===== config.mk =====
export PLATFORM = ihp-sg13g2
export DESIGN_NAME = btb_update_ctrl_flat
export DESIGN_NICKNAME = d
export VERILOG_FILES = /design/src/rtl/btb_pkg.sv /design/src/rtl/btb_update_ctrl_if.sv /design/src/rtl/btb_upd_fifo.sv /design/src/rtl/btb_update_ctrl.sv /design/src/flat_wrapper.sv
export SDC_FILE = /design/constraint.sdc
export NUM_CORES = 1
export LEC_CHECK = 0
export BUFFER_PORTS_ARGS = -buffer_cell sg13g2_buf_2
export CORE_MARGIN = 35
export CORE_UTILIZATION = 45
export CTS_BUF_LIST = sg13g2_buf_4
export DETAILED_ROUTE_END_ITERATION = 7
export PLACE_DENSITY = 0.68
export SLEW_MARGIN = 40
export SYNTH_ARGS = -nofsm -noshare
export SYNTH_HDL_FRONTEND = slang
export SYNTH_SLANG_ARGS = --single-unit
export TNS_END_PERCENT = 10

===== constraint.sdc =====
create_clock -name clk -period 3.86 [get_ports clk]
set_input_delay 0.386 -clock clk [delete_from_list [all_inputs] [get_ports clk]]
set_output_delay 0.386 -clock clk [all_outputs]
set_load 0.005 [all_outputs]

===== src/rtl/btb_pkg.sv =====
// Shared types and widths for the BTB update controller slice.
// Widths here match the default geometry; the top re-derives them from its parameters.
package btb_pkg;

   localparam int B_SETS = 3;
   localparam int WAYS   = 4;
   localparam int IDX_W  = B_SETS;
   localparam int TAG_W  = 30 - B_SETS;

   typedef struct packed {
      logic [31:0] pc;
      logic [31:0] target;
      logic        taken;
   } btb_update_t;

   typedef enum logic [1:0] {
      INIT,
      IDLE,
      PROBE,
      RESOLVE
   } btb_state_e;

endpackage


===== src/rtl/btb_update_ctrl_if.sv =====
// Resolved-branch update channel from execute into the BTB update controller.
interface btb_update_ctrl_if;

   logic        upd_valid;
   logic        upd_ready;
   logic [31:0] upd_pc;
   logic [31:0] upd_target;
   logic        upd_taken;

   modport master (output upd_valid, output upd_pc, output upd_target, output upd_taken,
                   input upd_ready);
   modport slave  (input upd_valid, input upd_pc, input upd_target, input upd_taken,
                   output upd_ready);

endinterface


===== src/rtl/btb_upd_fifo.sv =====
// Small power-of-two FIFO buffering resolved-branch updates ahead of the probe/write pipeline.
module btb_upd_fifo
   import btb_pkg::*;
#(
   parameter int depth = 2
) (
   input  logic        clk,
   input  logic        rst,
   input  logic        clear,
   input  logic        push,
   input  logic        pop,
   input  btb_update_t din,
   output btb_update_t dout,
   output logic        full,
   output logic        empty
);

   localparam int PW = (depth > 1) ? $clog2(depth) : 1;

   btb_update_t       mem [depth];
   logic [PW-1:0]     wr_ptr;
   logic [PW-1:0]     rd_ptr;
   logic [PW:0]       count;
   logic              do_push;
   logic              do_pop;

   assign do_push = push && !full;
   assign do_pop  = pop && !empty;
   assign full    = (count == (PW+1)'(depth));
   assign empty   = (count == '0);
   assign dout    = mem[rd_ptr];

   // Payload storage carries no reset; only the pointers define what is valid.
   always_ff @(posedge clk) begin
      if (do_push && !clear) begin
         mem[wr_ptr] <= din;
      end
   end

   always_ff @(posedge clk or posedge rst) begin
      if (rst) begin
         wr_ptr <= '0;
         rd_ptr <= '0;
         count  <= '0;
      end else if (clear) begin
         wr_ptr <= '0;
         rd_ptr <= '0;
         count  <= '0;
      end else begin
         if (do_push) begin
            wr_ptr <= wr_ptr + 1'b1;
         end
         if (do_pop) begin
            rd_ptr <= rd_ptr + 1'b1;
         end
         case ({do_push, do_pop})
            2'b10:   count <= count + 1'b1;
            2'b01:   count <= count - 1'b1;
            default: count <= count;
         endcase
      end
   end

endmodule


===== src/rtl/btb_update_ctrl.sv =====
// Sequences BTB tag/target/valid writes and pLRU updates for resolved branches,
// and sweeps the whole array invalid after reset or flush.
module btb_update_ctrl
   import btb_pkg::*;
#(
   parameter int b_sets     = B_SETS,
   parameter int way        = WAYS,
   parameter int fifo_depth = 2
) (
   input  logic                 clk,
   input  logic                 rst,
   input  logic                 flush,
   btb_update_ctrl_if.slave     upd,
   output logic                 probe_req,
   output logic [b_sets-1:0]    probe_index,
   output logic [29-b_sets:0]   probe_tag,
   input  logic                 probe_hit,
   input  logic [1:0]           probe_way,
   input  logic [1:0]           plru_victim,
   output logic                 plru_load,
   output logic [b_sets-1:0]    plru_w_index,
   output logic [1:0]           plru_w_mru,
   output logic                 btb_we,
   output logic [b_sets-1:0]    btb_index,
   output logic [1:0]           btb_way,
   output logic [29-b_sets:0]   btb_tag,
   output logic [31:0]          btb_target,
   output logic                 btb_valid_bit,
   output logic                 init_busy
);

   localparam int CNT_W = b_sets + 2;
   localparam logic [CNT_W-1:0] LAST = CNT_W'((2**b_sets) * way - 1);

   btb_state_e        state_q;
   btb_state_e        state_d;
   logic [CNT_W-1:0]  cnt_q;
   btb_update_t       entry_q;
   btb_update_t       upd_in;
   btb_update_t       head;
   logic              full;
   logic              empty;
   logic              push;
   logic              pop;
   logic [1:0]        way_sel;
   logic              unused_pc_bits;

   assign upd_in        = '{pc: upd.upd_pc, target: upd.upd_target, taken: upd.upd_taken};
   assign upd.upd_ready = !full && !flush && !rst;
   assign push          = upd.upd_valid && upd.upd_ready;
   assign pop           = !flush && !empty && (state_q == IDLE || state_q == RESOLVE);
   assign init_busy     = (state_q == INIT);
   assign unused_pc_bits = ^entry_q.pc[1:0];

   btb_upd_fifo #(.depth(fifo_depth)) u_fifo (
      .clk   (clk),
      .rst   (rst),
      .clear (flush),
      .push  (push),
      .pop   (pop),
      .din   (upd_in),
      .dout  (head),
      .full  (full),
      .empty (empty)
   );

   // State, sweep counter and the entry currently being probed/written.
   always_ff @(posedge clk or posedge rst) begin
      if (rst) begin
         state_q <= INIT;
         cnt_q   <= '0;
         entry_q <= '0;
      end else begin
         state_q <= state_d;
         cnt_q   <= (state_q == INIT && !flush) ? cnt_q + 1'b1 : '0;
         if (flush) begin
            entry_q <= '0;
         end else if (pop) begin
            entry_q <= head;
         end
      end
   end

   always_comb begin
      state_d = state_q;
      case (state_q)
         INIT:    if (cnt_q == LAST) state_d = IDLE;
         IDLE:    if (!empty) state_d = PROBE;
         PROBE:   state_d = RESOLVE;
         RESOLVE: state_d = empty ? IDLE : PROBE;
         default: state_d = INIT;
      endcase
      if (flush) begin
         state_d = INIT;
      end
   end

   // The pLRU victim is only consulted on a taken miss, the same cycle plru_load fires.
   always_comb begin
      probe_req     = 1'b0;
      probe_index   = '0;
      probe_tag     = '0;
      plru_load     = 1'b0;
      plru_w_index  = '0;
      plru_w_mru    = '0;
      btb_we        = 1'b0;
      btb_index     = '0;
      btb_way       = '0;
      btb_tag       = '0;
      btb_target    = '0;
      btb_valid_bit = 1'b0;
      way_sel       = '0;
      if (!rst) begin
         case (state_q)
            INIT: begin
               btb_we    = 1'b1;
               btb_index = cnt_q[CNT_W-1:2];
               btb_way   = cnt_q[1:0];
            end
            PROBE: begin
               probe_req   = 1'b1;
               probe_index = entry_q.pc[b_sets+1:2];
               probe_tag   = entry_q.pc[31:b_sets+2];
            end
            RESOLVE: begin
               if (!flush) begin
                  if (entry_q.taken) begin
                     way_sel       = probe_hit ? probe_way : plru_victim;
                     btb_we        = 1'b1;
                     btb_valid_bit = 1'b1;
                     btb_index     = entry_q.pc[b_sets+1:2];
                     btb_way       = way_sel;
                     btb_tag       = entry_q.pc[31:b_sets+2];
                     btb_target    = entry_q.target;
                     plru_load     = 1'b1;
                     plru_w_index  = entry_q.pc[b_sets+1:2];
                     plru_w_mru    = way_sel;
                  end else if (probe_hit) begin
                     btb_we    = 1'b1;
                     btb_index = entry_q.pc[b_sets+1:2];
                     btb_way   = probe_way;
                  end
               end
            end
            default: ;
         endcase
      end
   end

endmodule

===== src/flat_wrapper.sv =====
// flat-port wrapper written by rule: the top's interface ports become plain ports
module btb_update_ctrl_flat import btb_pkg::*;
#(
   parameter int b_sets     = B_SETS,
   parameter int way        = WAYS,
   parameter int fifo_depth = 2
)
  (clk, rst, flush, probe_req, probe_index, probe_tag, probe_hit, probe_way, plru_victim, plru_load, plru_w_index, plru_w_mru, btb_we, btb_index, btb_way, btb_tag, btb_target, btb_valid_bit, init_busy, upd_upd_valid, upd_upd_pc, upd_upd_target, upd_upd_taken, upd_upd_ready);
  btb_update_ctrl_if upd_i ();
  input  logic clk;
  input  logic rst;
  input  logic flush;
  output logic probe_req;
  output logic [b_sets-1:0] probe_index;
  output logic [29-b_sets:0] probe_tag;
  input  logic probe_hit;
  input  logic [1:0] probe_way;
  input  logic [1:0] plru_victim;
  output logic plru_load;
  output logic [b_sets-1:0] plru_w_index;
  output logic [1:0] plru_w_mru;
  output logic btb_we;
  output logic [b_sets-1:0] btb_index;
  output logic [1:0] btb_way;
  output logic [29-b_sets:0] btb_tag;
  output logic [31:0] btb_target;
  output logic btb_valid_bit;
  output logic init_busy;
  input wire logic [$bits(upd_i.upd_valid)-1:0] upd_upd_valid;
  input wire logic [$bits(upd_i.upd_pc)-1:0] upd_upd_pc;
  input wire logic [$bits(upd_i.upd_target)-1:0] upd_upd_target;
  input wire logic [$bits(upd_i.upd_taken)-1:0] upd_upd_taken;
  output wire logic [$bits(upd_i.upd_ready)-1:0] upd_upd_ready;
  assign upd_i.upd_valid = upd_upd_valid;
  assign upd_i.upd_pc = upd_upd_pc;
  assign upd_i.upd_target = upd_upd_target;
  assign upd_i.upd_taken = upd_upd_taken;
  assign upd_upd_ready = upd_i.upd_ready;
  btb_update_ctrl #(.b_sets(b_sets), .way(way), .fifo_depth(fifo_depth)) u_core (.clk(clk), .rst(rst), .flush(flush), .upd(upd_i), .probe_req(probe_req), .probe_index(probe_index), .probe_tag(probe_tag), .probe_hit(probe_hit), .probe_way(probe_way), .plru_victim(plru_victim), .plru_load(plru_load), .plru_w_index(plru_w_index), .plru_w_mru(plru_w_mru), .btb_we(btb_we), .btb_index(btb_index), .btb_way(btb_way), .btb_tag(btb_tag), .btb_target(btb_target), .btb_valid_bit(btb_valid_bit), .init_busy(init_busy));
endmodule

===== ihp-sg13g2_excerpts/config.mk =====
# Excerpt of ihp-sg13g2/config.mk
# The design's config.mk overrides what is set with ?=.
export DONT_USE_CELLS += \
sg13g2_lgcp_1 \
sg13g2_sighold \
sg13g2_slgcp_1 \
sg13g2_dfrbp_2
export IO_PLACER_V ?= Metal2
export IO_PLACER_H ?= Metal3
export MIN_ROUTING_LAYER    ?= Metal2
export MAX_ROUTING_LAYER    ?= Metal5

===== ihp-sg13g2_excerpts/tech.lef =====
# Excerpt of ihp-sg13g2/lef/sg13g2_tech.lef
LAYER Metal1
  TYPE ROUTING ;
  DIRECTION HORIZONTAL ;
  PITCH 0.42 ;
  WIDTH 0.16 ;
END Metal1
LAYER Metal2
  TYPE ROUTING ;
  DIRECTION VERTICAL ;
  PITCH 0.48 ;
  WIDTH 0.20 ;
END Metal2
LAYER Metal3
  TYPE ROUTING ;
  DIRECTION HORIZONTAL ;
  PITCH 0.42 ;
  WIDTH 0.20 ;
END Metal3
LAYER Metal4
  TYPE ROUTING ;
  DIRECTION VERTICAL ;
  PITCH 0.48 ;
  WIDTH 0.20 ;
END Metal4
LAYER Metal5
  TYPE ROUTING ;
  DIRECTION HORIZONTAL ;
  PITCH 0.42 ;
  WIDTH 0.20 ;
END Metal5
# Excerpt of ihp-sg13g2/lef/sg13g2_stdcell.lef
SITE CoreSite
  CLASS CORE ;
  SIZE 0.48 BY 3.78 ;
END CoreSite

===== ihp-sg13g2_excerpts/setRC.tcl =====
# Excerpt of ihp-sg13g2/setRC.tcl
# kohm/um and pF/um, for estimates until the routed wires are extracted.
set_layer_rc -layer Metal2 -resistance 2.53519E-03 -capacitance 1.69121E-04
set_layer_rc -layer Metal3 -resistance 1.54329E-03 -capacitance 1.82832E-04
set_layer_rc -layer Metal4 -resistance 6.31424E-04 -capacitance 1.66454E-04
set_layer_rc -layer Metal5 -resistance 6.84051E-04 -capacitance 8.57431E-05
set_wire_rc -signal -resistance 2.07259E-03 -capacitance 1.73072E-04
set_wire_rc -clock -resistance 2.48603E-03 -capacitance 1.44812E-04

===== ihp-sg13g2_excerpts/cells.lib =====
/* Excerpt of the cell library that the flow read, with its values unchanged. It holds, for a
   selection of cell families, the type with the most total area after synthesis of the first run.
   It also covers part of the worst setup path after layout of the first run. Some of that path's
   arcs have their delay table, in full. Everything else is left out. */
/* ihp-sg13g2/lib/sg13g2_stdcell_typ_1p20V_25C.lib */
library (sg13g2_stdcell_typ_1p20V_25C) {
  delay_model : table_lookup;
  capacitive_load_unit (1,pf);
  leakage_power_unit : "1pW";
  time_unit : "1ns";
  voltage_unit : "1V";
  nom_temperature : 25;
  nom_voltage : 1.2;
  operating_conditions (sg13g2_stdcell_typ_1p20V_25C) {
    process : 1;
    temperature : 25;
    voltage : 1.2;
  }
  lu_table_template (TIMING_DELAY_7x7ds1) {
    variable_1 : input_net_transition;
    variable_2 : total_output_net_capacitance;
  }
  cell (sg13g2_and2_1) {
    area : 9.072;
    cell_leakage_power : 137.61;
    pin (X) {
      direction : "output";
      function : "(A*B)";
    }
    pin (A) {
      direction : "input";
      capacitance : 0.00254256;
    }
    pin (B) {
      direction : "input";
      capacitance : 0.00253612;
    }
  }
  cell (sg13g2_and3_1) {
    area : 12.7008;
    pin (X) {
      direction : "output";
      function : "(A*B*C)";
      timing () {
        related_pin : "A";
        timing_sense : positive_unate;
        timing_type : combinational;
        cell_rise (TIMING_DELAY_7x7ds1) {
          index_1 ("0.0186, 0.0966, 0.174, 0.3294, 0.6408, 1.263, 2.5074");
          index_2 ("0.001, 0.0234, 0.039, 0.0648, 0.108, 0.18, 0.3");
          values ( \
            "0.0899004, 0.165508, 0.209471, 0.281288, 0.400776, 0.599982, 0.93139", \
            "0.1217, 0.197818, 0.242069, 0.313883, 0.43344, 0.632438, 0.963896", \
            "0.144849, 0.222502, 0.266775, 0.338806, 0.458543, 0.657591, 0.989024", \
            "0.178454, 0.258423, 0.302779, 0.374426, 0.494357, 0.693771, 1.02473", \
            "0.226037, 0.313478, 0.357944, 0.429448, 0.548757, 0.747438, 1.07902", \
            "0.290366, 0.391842, 0.437284, 0.509197, 0.628273, 0.826591, 1.15729", \
            "0.379862, 0.503933, 0.553789, 0.627627, 0.746553, 0.945485, 1.27672" \
          );
        }
      }
    }
    pin (A) {
      direction : "input";
      capacitance : 0.00253572;
    }
    pin (B) {
      direction : "input";
      capacitance : 0.00251441;
    }
    pin (C) {
      direction : "input";
      capacitance : 0.00252248;
    }
  }
  cell (sg13g2_buf_1) {
    area : 7.2576;
    pin (X) {
      direction : "output";
      function : "A";
      timing () {
        related_pin : "A";
        timing_sense : positive_unate;
        timing_type : combinational;
        cell_rise (TIMING_DELAY_7x7ds1) {
          index_1 ("0.0186, 0.0966, 0.174, 0.3294, 0.6408, 1.263, 2.5074");
          index_2 ("0.001, 0.0234, 0.039, 0.0648, 0.108, 0.18, 0.3");
          values ( \
            "0.0497009, 0.115315, 0.158891, 0.230819, 0.350969, 0.551218, 0.884669", \
            "0.0829743, 0.149228, 0.192875, 0.26469, 0.385024, 0.585176, 0.91895", \
            "0.103788, 0.170779, 0.214343, 0.286279, 0.406452, 0.606907, 0.940268", \
            "0.132908, 0.202704, 0.246186, 0.317797, 0.437829, 0.63809, 0.971759", \
            "0.172056, 0.249008, 0.292117, 0.363637, 0.483223, 0.683356, 1.01661", \
            "0.224761, 0.315172, 0.358203, 0.429152, 0.5489, 0.747993, 1.08054", \
            "0.295565, 0.406667, 0.45348, 0.525325, 0.64542, 0.845755, 1.1786" \
          );
        }
      }
    }
    pin (A) {
      direction : "input";
      capacitance : 0.00226339;
    }
  }
  cell (sg13g2_dfrbpq_1) {
    area : 48.9888;
    cell_leakage_power : 510.516;
    pin (Q) {
      direction : "output";
      function : "IQ";
    }
    pin (CLK) {
      direction : "input";
      capacitance : 0.00276968;
    }
    pin (D) {
      direction : "input";
      capacitance : 0.00141962;
    }
    pin (RESET_B) {
      direction : "input";
      capacitance : 0.00508666;
    }
    ff (IQ,IQN) {
      clear : "RESET_B'";
      clocked_on : "CLK";
      next_state : "D";
    }
  }
  cell (sg13g2_mux2_1) {
    area : 18.144;
    cell_leakage_power : 246.339;
    pin (X) {
      direction : "output";
      function : "(!S*A0)+(S*A1)";
    }
    pin (A0) {
      direction : "input";
      capacitance : 0.00278055;
    }
    pin (A1) {
      direction : "input";
      capacitance : 0.00288461;
    }
    pin (S) {
      direction : "input";
      capacitance : 0.00505031;
    }
  }
}

# [Use of the excerpt's cells after synthesis of the first run]
[synth_cells_by_type] cell_type="dfrbpq_1" count=200 total_area_um2=9797.8
[synth_cells_by_type] cell_type="mux2_1" count=186 total_area_um2=3374.8
[synth_cells_by_type] cell_type="and2_1" count=97 total_area_um2=880.0
[synth_cells_by_type] cell_type="buf_1" count=20 total_area_um2=145.2
[synth_cells_by_type] cell_type="and3_1" count=1 total_area_um2=12.7
[synth_cells_by_type] cell_type="types not in the excerpt (29)" count=305 total_area_um2=3273.1
[synth_cells_by_type] cell_type="all cells" count=809 total_area_um2=17483.5

# [Worst setup path after layout of the first run, arc by arc]
# Loads are pin plus wire capacitance. Wire resistance can move a delay away from a plain table lookup.
[layout_path_start] kind="register -> output" launch_clock_arrival_ns=0.3931
[layout_path_arcs] cell_type="dfrbpq_1" pins="CLK -> Q" edges="rise -> fall" wire_delay_in_ns=0.0000 in_slew_ns=0.0496 output_load_pF=0.0257 arc_delay_ns=0.2290
[layout_path_arcs] cell_type="buf_1" pins="A -> X" edges="fall -> fall" wire_delay_in_ns=0.0003 in_slew_ns=0.0846 output_load_pF=0.0308 arc_delay_ns=0.1532
[layout_path_arcs] cell_type="inv_1" pins="A -> Y" edges="fall -> rise" wire_delay_in_ns=0.0001 in_slew_ns=0.1011 output_load_pF=0.0122 arc_delay_ns=0.0848
[layout_path_arcs] cell_type="and3_1" pins="A -> X" edges="rise -> rise" wire_delay_in_ns=0.0001 in_slew_ns=0.0702 output_load_pF=0.0481 arc_delay_ns=0.2552
[layout_path_arcs] cell_type="buf_1" pins="A -> X" edges="rise -> rise" wire_delay_in_ns=0.0004 in_slew_ns=0.2031 output_load_pF=0.0280 arc_delay_ns=0.1894
[layout_path_arcs] cell_type="buf_1" pins="A -> X" edges="rise -> rise" wire_delay_in_ns=0.0007 in_slew_ns=0.1210 output_load_pF=0.0287 arc_delay_ns=0.1707
[layout_path_arcs] cell_type="buf_1" pins="A -> X" edges="rise -> rise" wire_delay_in_ns=0.0004 in_slew_ns=0.1233 output_load_pF=0.0262 arc_delay_ns=0.1641
[layout_path_arcs] cell_type="and2_1" pins="B -> X" edges="rise -> rise" wire_delay_in_ns=0.0005 in_slew_ns=0.1130 output_load_pF=0.0046 arc_delay_ns=0.1176
[layout_path_arcs] cell_type="buf_2" pins="A -> X" edges="rise -> rise" wire_delay_in_ns=0.0000 in_slew_ns=0.0338 output_load_pF=0.0135 arc_delay_ns=0.0825
[layout_path_end] arrival_ns=1.8424 required_ns=3.4740 path_slack_ns=1.6316

==> results of run 1 <==
-- cell families (layout without fill, tap and decap cells) --
kind of cell    Yosys count  count (layout)
compound gates           17              17
xor+xnor                  5               5
buf+inv                  70             328
flops                   200             200
mux                     190             190
other cells               1             126
simple gates            326             326
-- routing by layer --
metal / part of all wire / global-route usage / up-vias
Metal1: - / - / 3513
Metal2: 0.53 / 0.148 / 2837
Metal3: 0.46 / 0.106 / 38
Metal4: 0.0032 / 0 / 2
Metal5: 0.00020 / 0 / -
-- where the power goes --
group	switching (W)	total (W)	internal [W]
clock network	0.000490	0.000963	0.000472
registers	0.000117	0.00337	0.00325
logic	0.000159	0.000445	0.000286
-- path summary, 6_finish.rpt --
path	startpoint	to	slack, ps	cells after the start
max in group asynchronous	rst	u_core.entry_q[53]$_DFFE_PP0P_	2530	6
min	flush	u_core.u_fifo.wr_ptr$_DFFE_PP0P_	170	2
min reg2reg	u_core.entry_q[31]$_DFFE_PP0P_	u_core.entry_q[31]$_DFFE_PP0P_	310	2
min in group asynchronous	rst	u_core.cnt_q[1]$_DFF_PP0_	350	2
max	u_core.state_q[0]$_DFFE_PP0P_	probe_tag[9]	1630	8
max reg2reg	u_core.u_fifo.count[1]$_DFFE_PP0P_	u_core.u_fifo.mem[0][28]$_DFFE_PP_	2130	6
-- Yosys cell counts (2+ instances only) --
cell type  number
a21oi_1         6
and2_1         97
buf_1          20
buf_16          8
buf_2          14
buf_4           4
buf_8          16
dfrbpq_1      200
inv_1           8
mux2_1        186
mux2_2          4
nand2_1         6
nand3_1         3
nand4_1         5
nor2_1         71
nor2b_1        66
nor3_1         65
o21ai_1         9
or2_1           3
xnor2_1         2
xor2_1          3
-- critical path, stage by stage, from the launching register on --
cell and delay [ps]:
dfrbpq_1 230, buf_1 150, inv_1 80, and3_1 260, buf_1 190, buf_1 170, buf_1 160, and2_1 120
buf_2 80
-- cell usage in the layout (no fill, tap or decap), types with 6 or more instances in the layout --
master,count
a21oi_1,6
and2_1,97
buf_1,85
buf_2,178
buf_4,49
dfrbpq_1,200
inv_1,16
mux2_1,186
nand2_1,6
nor2_1,71
nor2b_1,66
nor3_1,65
o21ai_1,9
tiehi,126
-- stage by stage --
step	setup WS (ps)	instance area (um2)	util	instances	hold WS (ps)
after floorplan	1290	18400	-	934	282
after global placement	1750	19600	0.515	1135	293
after detailed placement	1750	19600	0.515	1135	297
after CTS	1550	20300	0.535	1192	132
after global routing	1390	20300	0.535	1192	110
final	1630	20300	0.535	1192	168
-- final cells by class --
| cell class | count | area [um2] | share of cell area |
|---|---|---|---|
| timing repair buffer | 263 | 2230 | 0.110 |
| sequential | 200 | 9800 | 0.482 |
| clock buffer | 49 | 711 | 0.0350 |
| multi-input combinational | 538 | 6560 | 0.323 |
| tie | 126 | 914 | 0.0450 |
| inverter | 8 | 43.5 | 0.00214 |
| clock inverter | 8 | 43.5 | 0.00214 |
-- flip-flops by register name, summed over array words and instances (netlist names) --
name,cells
u_core.cnt_q,5
u_core.entry_q,63
u_core.state_q,2
u_core.u_fifo.count,2
u_core.u_fifo.mem,126
u_core.u_fifo.rd_ptr,1
u_core.u_fifo.wr_ptr,1
==> results.json, run 1 <==
{
  "grt_start_max_net_pins": 17,
  "synth-seq-cells": 200,
  "wl_metal3_mm": 15.9,
  "num_vias": 6390,
  "path_max_fanout": 8,
  "fin_skew_ps": 10.5,
  "drv_fanout": 1,
  "die_w_um": 267,
  "portBuffers": 176,
  "drt_iter0_drc": 207,
  "antenna_found_initial": 0,
  "yosys.area_share.simple": 0.164,
  "cts_tree": "built",
  "synth-compound-area-share": 0.00923,
  "ant_nets": 0,
  "first_pass_iters": 4,
  "outcome": "complete, but fails checks",
  "synth_top_area_frac": 0.560,
  "setup_tns_ps": 0,
  "synth.area.top_cells": "dfrbpq_1 56%, mux2_1 19%, and2_1 5.0%",
  "grt_use_total": 0.0626,
  "die_y_um": 267,
  "clk_latency_ps": 390,
  "initial_core_util": 0.461,
  "grt_overflow": 0,
  "rows": 51,
  "violations": "fanout limit",
  "setup_viol": 0,
  "ir_drop_v": 0.00787,
  "holdBufCountCts": 0,
  "synth_top_area_cell": "dfrbpq_1",
  "wl_per_cell_um": 28.8,
  "gp_congestion": 0.547,
  "h-tree-depth": 5,
  "yosysUniqueCellTypes": 34,
  "endpoint_kind": "primary output",
  "synth_area_mm2": 0.0175,
  "ios": 179,
  "numCtsBuffers": 49,
  "drv_cap": 0,
  "final.fill_count": 2087,
  "rsz0062_at_grt": "false",
  "cp.required_ps": 3470,
  "cts_setup_buffers": 0,
  "hpwl_mm": 27.5,
  "postSynthCellCount": 809,
  "arrival_ps": 1840,
  "clockRootBuffer": "buf_4",
  "synth_comb_area_leader": "multiplexers",
  "post-route-period-util": 0.577,
  "synth_area_per_cell_um2": 21.6,
  "area_growth_pct": 16.1,
  "p_leak_nw": 1210,
  "slew_headroom": 0.788,
  "finalHoldViolations": 0,
  "drc_errors": 0,
  "worstMarginPinSlew_ps": 532,
  "p_per_area_mw_per_mm2": 235,
  "cts.repair.resized": 0,
  "fin_crit_ps": 2230,
  "core_area_mm2": 0.0379,
  "vias_per_cell": 5.36,
  "synth-seq-area-share": 0.560,
  "yosysWarnings": 1,
  "grt_pass1_wl_mm": 51.5,
  "synthMuxAreaShare": 0.198,
  "tritoncts_num_sinks": 200,
  "hold_class": "in -> reg",
  "path_class": "reg -> out",
  "synth_top_flop_cell": "dfrbpq_1",
  "drt_wl_total_mm": 34.3,
  "drive_gt1_frac": 0.199,
  "power.total_w": 0.00477,
  "fmax_ghz": 0.449,
  "n_antenna_cell": 0,
  "metal2Wirelength_mm": 18.3,
  "clockBufferDepth": 3,
  "dr_wl_metal4_um": 110,
  "cp-start-kind": "flip-flop",
  "tapCellCount": 0,
  "drv_slew": 0,
  "cts.clk_slew.worst_paths_ps": 50,
  "synth_xor_area_frac": 0.00415,
  "grt_pass1_vias": 7099,
  "fin_nets": 1260,
  "die-area_mm2": 0.0713
}
Power figures use the tool's default switching activity.
==> run 2: changes to the inputs <==
--- a/config.mk
+++ b/config.mk
@@ -10,7 +10,7 @@
 export CORE_UTILIZATION = 45
 export CTS_BUF_LIST = sg13g2_buf_4
 export DETAILED_ROUTE_END_ITERATION = 7
-export PLACE_DENSITY = 0.68
+export PLACE_DENSITY = 0.7
 export SLEW_MARGIN = 40
 export SYNTH_ARGS = -nofsm -noshare
 export SYNTH_HDL_FRONTEND = slang
==> constraint.sdc (replaced) <==
create_clock -name clk -period 1.9 [get_ports clk]
set_input_delay 0.19 -clock clk [delete_from_list [all_inputs] [get_ports clk]]
set_output_delay 0.19 -clock clk [all_outputs]
set_load 0.005 [all_outputs]
==> run 2 against run 1 <==
The run still ends with fanout limit unresolved; largest cell class unchanged; critical path type unchanged; register-to-register slack lost 1700 ps; flip-flop and latch count is the same; clock power grew 100%; highest routed layer is now Metal4.
==> results.json, run 2 (synthesis gave the netlist of run 1 again) <==
{
  "hpwl_mm": 27.3,
  "path_max_fanout": 8,
  "rsz0062_at_grt": "false",
  "worstMarginPinSlew_ps": 303,
  "endpoint_kind": "primary output",
  "fin_nets": 1333,
  "dpl.cell_count": 1145,
  "n_antenna_cell": 0,
  "p_clk_frac": 0.198,
  "postPlaceCellArea_mm2": 0.0196,
  "slowest_delay_ps": 250,
  "clk_latency_ps": 400,
  "rr_startpoint": "u_core.u_fifo.count[1]$_DFFE_PP0P_",
  "outcome": "complete, but fails checks",
  "drv_slew": 0,
  "grt_start_max_net_pins": 17,
  "clockRootBuffer": "buf_4",
  "layout_setup_ws_ps": 203,
  "arrival_ps": 1510,
  "hp-start": "upd_upd_valid",
  "final_area_mm2": 0.0214,
  "rrSetupSlack_ps": 480,
  "initial_core_util": 0.461,
  "dr_wl_metal4_um": 656,
  "path_class": "reg -> out",
  "drc_errors": 0,
  "post-route-period-util": 0.893,
  "num_vias": 6630,
  "ir_drop_v": 0.00495,
  "hold_class": "in -> reg",
  "numCtsBuffers": 49,
  "grt_pass1_wl_mm": 52.5,
  "h-tree-depth": 5,
  "tapCellCount": 0,
  "grt_pass1_vias": 7216,
  "gp_congestion": 0.558,
  "power_switching_share": 0.158,
  "p_leak_nw": 1170,
  "fin_crit_ps": 1700,
  "layout_commonest_cell": "dfrbpq_1",
  "path_cells": "buf_1, and4_1, buf_2, buf_1, and2_1, buf_2",
  "drv_fanout": 1,
  "path_buf_inv": 4,
  "cp-start-kind": "flip-flop",
  "setup_viol": 0,
  "fin_skew_ps": 11.8,
  "antenna_found_initial": 0,
  "drive_gt1_frac": 0.200,
  "die_w_um": 267,
  "pre_cts_ws_ps": 370,
  "wl_metal3_mm": 16.2,
  "internal_power_w": 0.00821,
  "drt_iter0_drc": 222,
  "final_cells": 1265,
  "p_per_area_mw_per_mm2": 455,
  "vias_per_cell": 5.24,
  "top_regs": "u_core.u_fifo.mem x126, u_core.entry_q x63, u_core.cnt_q x5",
  "slowest_stage": "dfrbpq_1",
  "cts_tree": "built",
  "die-area_mm2": 0.0713,
  "power_frac_seq": 0.701,
  "core_area_mm2": 0.0379,
  "mostFrequentLayoutCells": "200 x dfrbpq_1, 191 x buf_2, 186 x mux2_1, 126 x tiehi, 97 x and2_1",
  "startpoint": "u_core.state_q[0]$_DFFE_PP0P_",
  "p_comb_frac": 0.101,
  "cts.clk_slew.worst_paths_ps": 50,
  "top_layer": "Metal4",
  "power.total_w": 0.00976,
  "metal2Wirelength_mm": 18.2,
  "grt_overflow": 0,
  "tritoncts_num_sinks": 200,
  "top_register": "u_core.u_fifo.mem",
  "cts_setup_buffers": 0,
  "setup_tns_ps": 0,
  "violations": "fanout limit",
  "clockBufferDepth": 3,
  "rows": 51,
  "area_growth_pct": 22.6,
  "path_delay_family": "buffers and inverters",
  "drv_cap": 0,
  "final.fill_count": 1995,
  "p_sw_w": 0.00154,
  "first_pass_iters": 4,
  "largest_reg_flops": 126,
  "cp.required_ps": 1710,
  "ios": 179,
  "wl_per_cell_um": 27.7,
  "slew_headroom": 0.879,
  "drt_wl_total_mm": 35.0,
  "portBuffers": 176,
  "fmax_ghz": 0.589,
  "grt_use_total": 0.0640,
  "finalHoldViolations": 0,
  "die_y_um": 267,
  "ant_nets": 0
}
[run 2: cell count changes in the layout (fill, tap and decap cells not counted), sizes merged]
cell,before,now
buf,312,322
dlygate4sd3,0,63
[run 2: routing by layer]
layer   vias up  GRT usage
Metal5        -          0
Metal4        0          0
Metal3       65      0.109
Metal2     2909      0.151
Metal1     3656          -
[run 2: worst min-delay path, delay by kind of cell]
kind,cells,cell delay [ps]
AOI/OAI and AO/OA,1,40
buffers and inverters,1,70
and+or+nand+nor,2,150
[run 2: power by group through the flow]
stage	clock (W)	sequential [W]	combinational (W)
2_1_floorplan	0	0.00683	0.000762
3_3_place_gp	0	0.00690	0.000887
3_5_place_dp	0	0.00692	0.000898
4_1_cts	0.00199	0.00685	0.000991
5_1_grt	0.00217	0.00689	0.00108
6_report	0.00193	0.00684	0.000987
[run 2: worst paths after layout]
path	to	depth (start not counted)
worst min-delay path	u_core.u_fifo.count[1]$_DFFE_PP0P_	4
worst max register to register	u_core.u_fifo.mem[1][9]$_DFFE_PP_	5
worst max-delay path	btb_target[11]	6
max in group asynchronous	u_core.entry_q[29]$_DFFE_PP0P_	5
worst min register to register	u_core.entry_q[16]$_DFFE_PP0P_	2
min in group asynchronous	u_core.cnt_q[0]$_DFF_PP0_	3
[run 2: metrics by stage]
stage / utilization / hold WS, ps
after detailed placement: 0.518 / 295
after CTS: 0.565 / 68.7
after floorplan: - / 282
after global routing: 0.565 / 57.2
final: 0.565 / 96.8
after global placement: 0.518 / 292
[run 2: area by class of cell]
cell class	count	area (um2)	share of cell area
clock buffer	49	711	0.0332
clock inverter	8	43.5	0.00203
inverter	8	45.4	0.00212
multi-input combinational	538	6560	0.306
sequential	200	9800	0.457
tie	126	914	0.0427
timing repair buffer	336	3360	0.157
[run 2: what timing repair did]
| item | in CTS | in global routing |
|---|---|---|
| endpoints found under the hold margin | 126 | 0 |
| endpoints found under the setup margin | 0 | 37 |
| hold buffers | 63 | 0 |
| resized for setup | 0 | 6 |
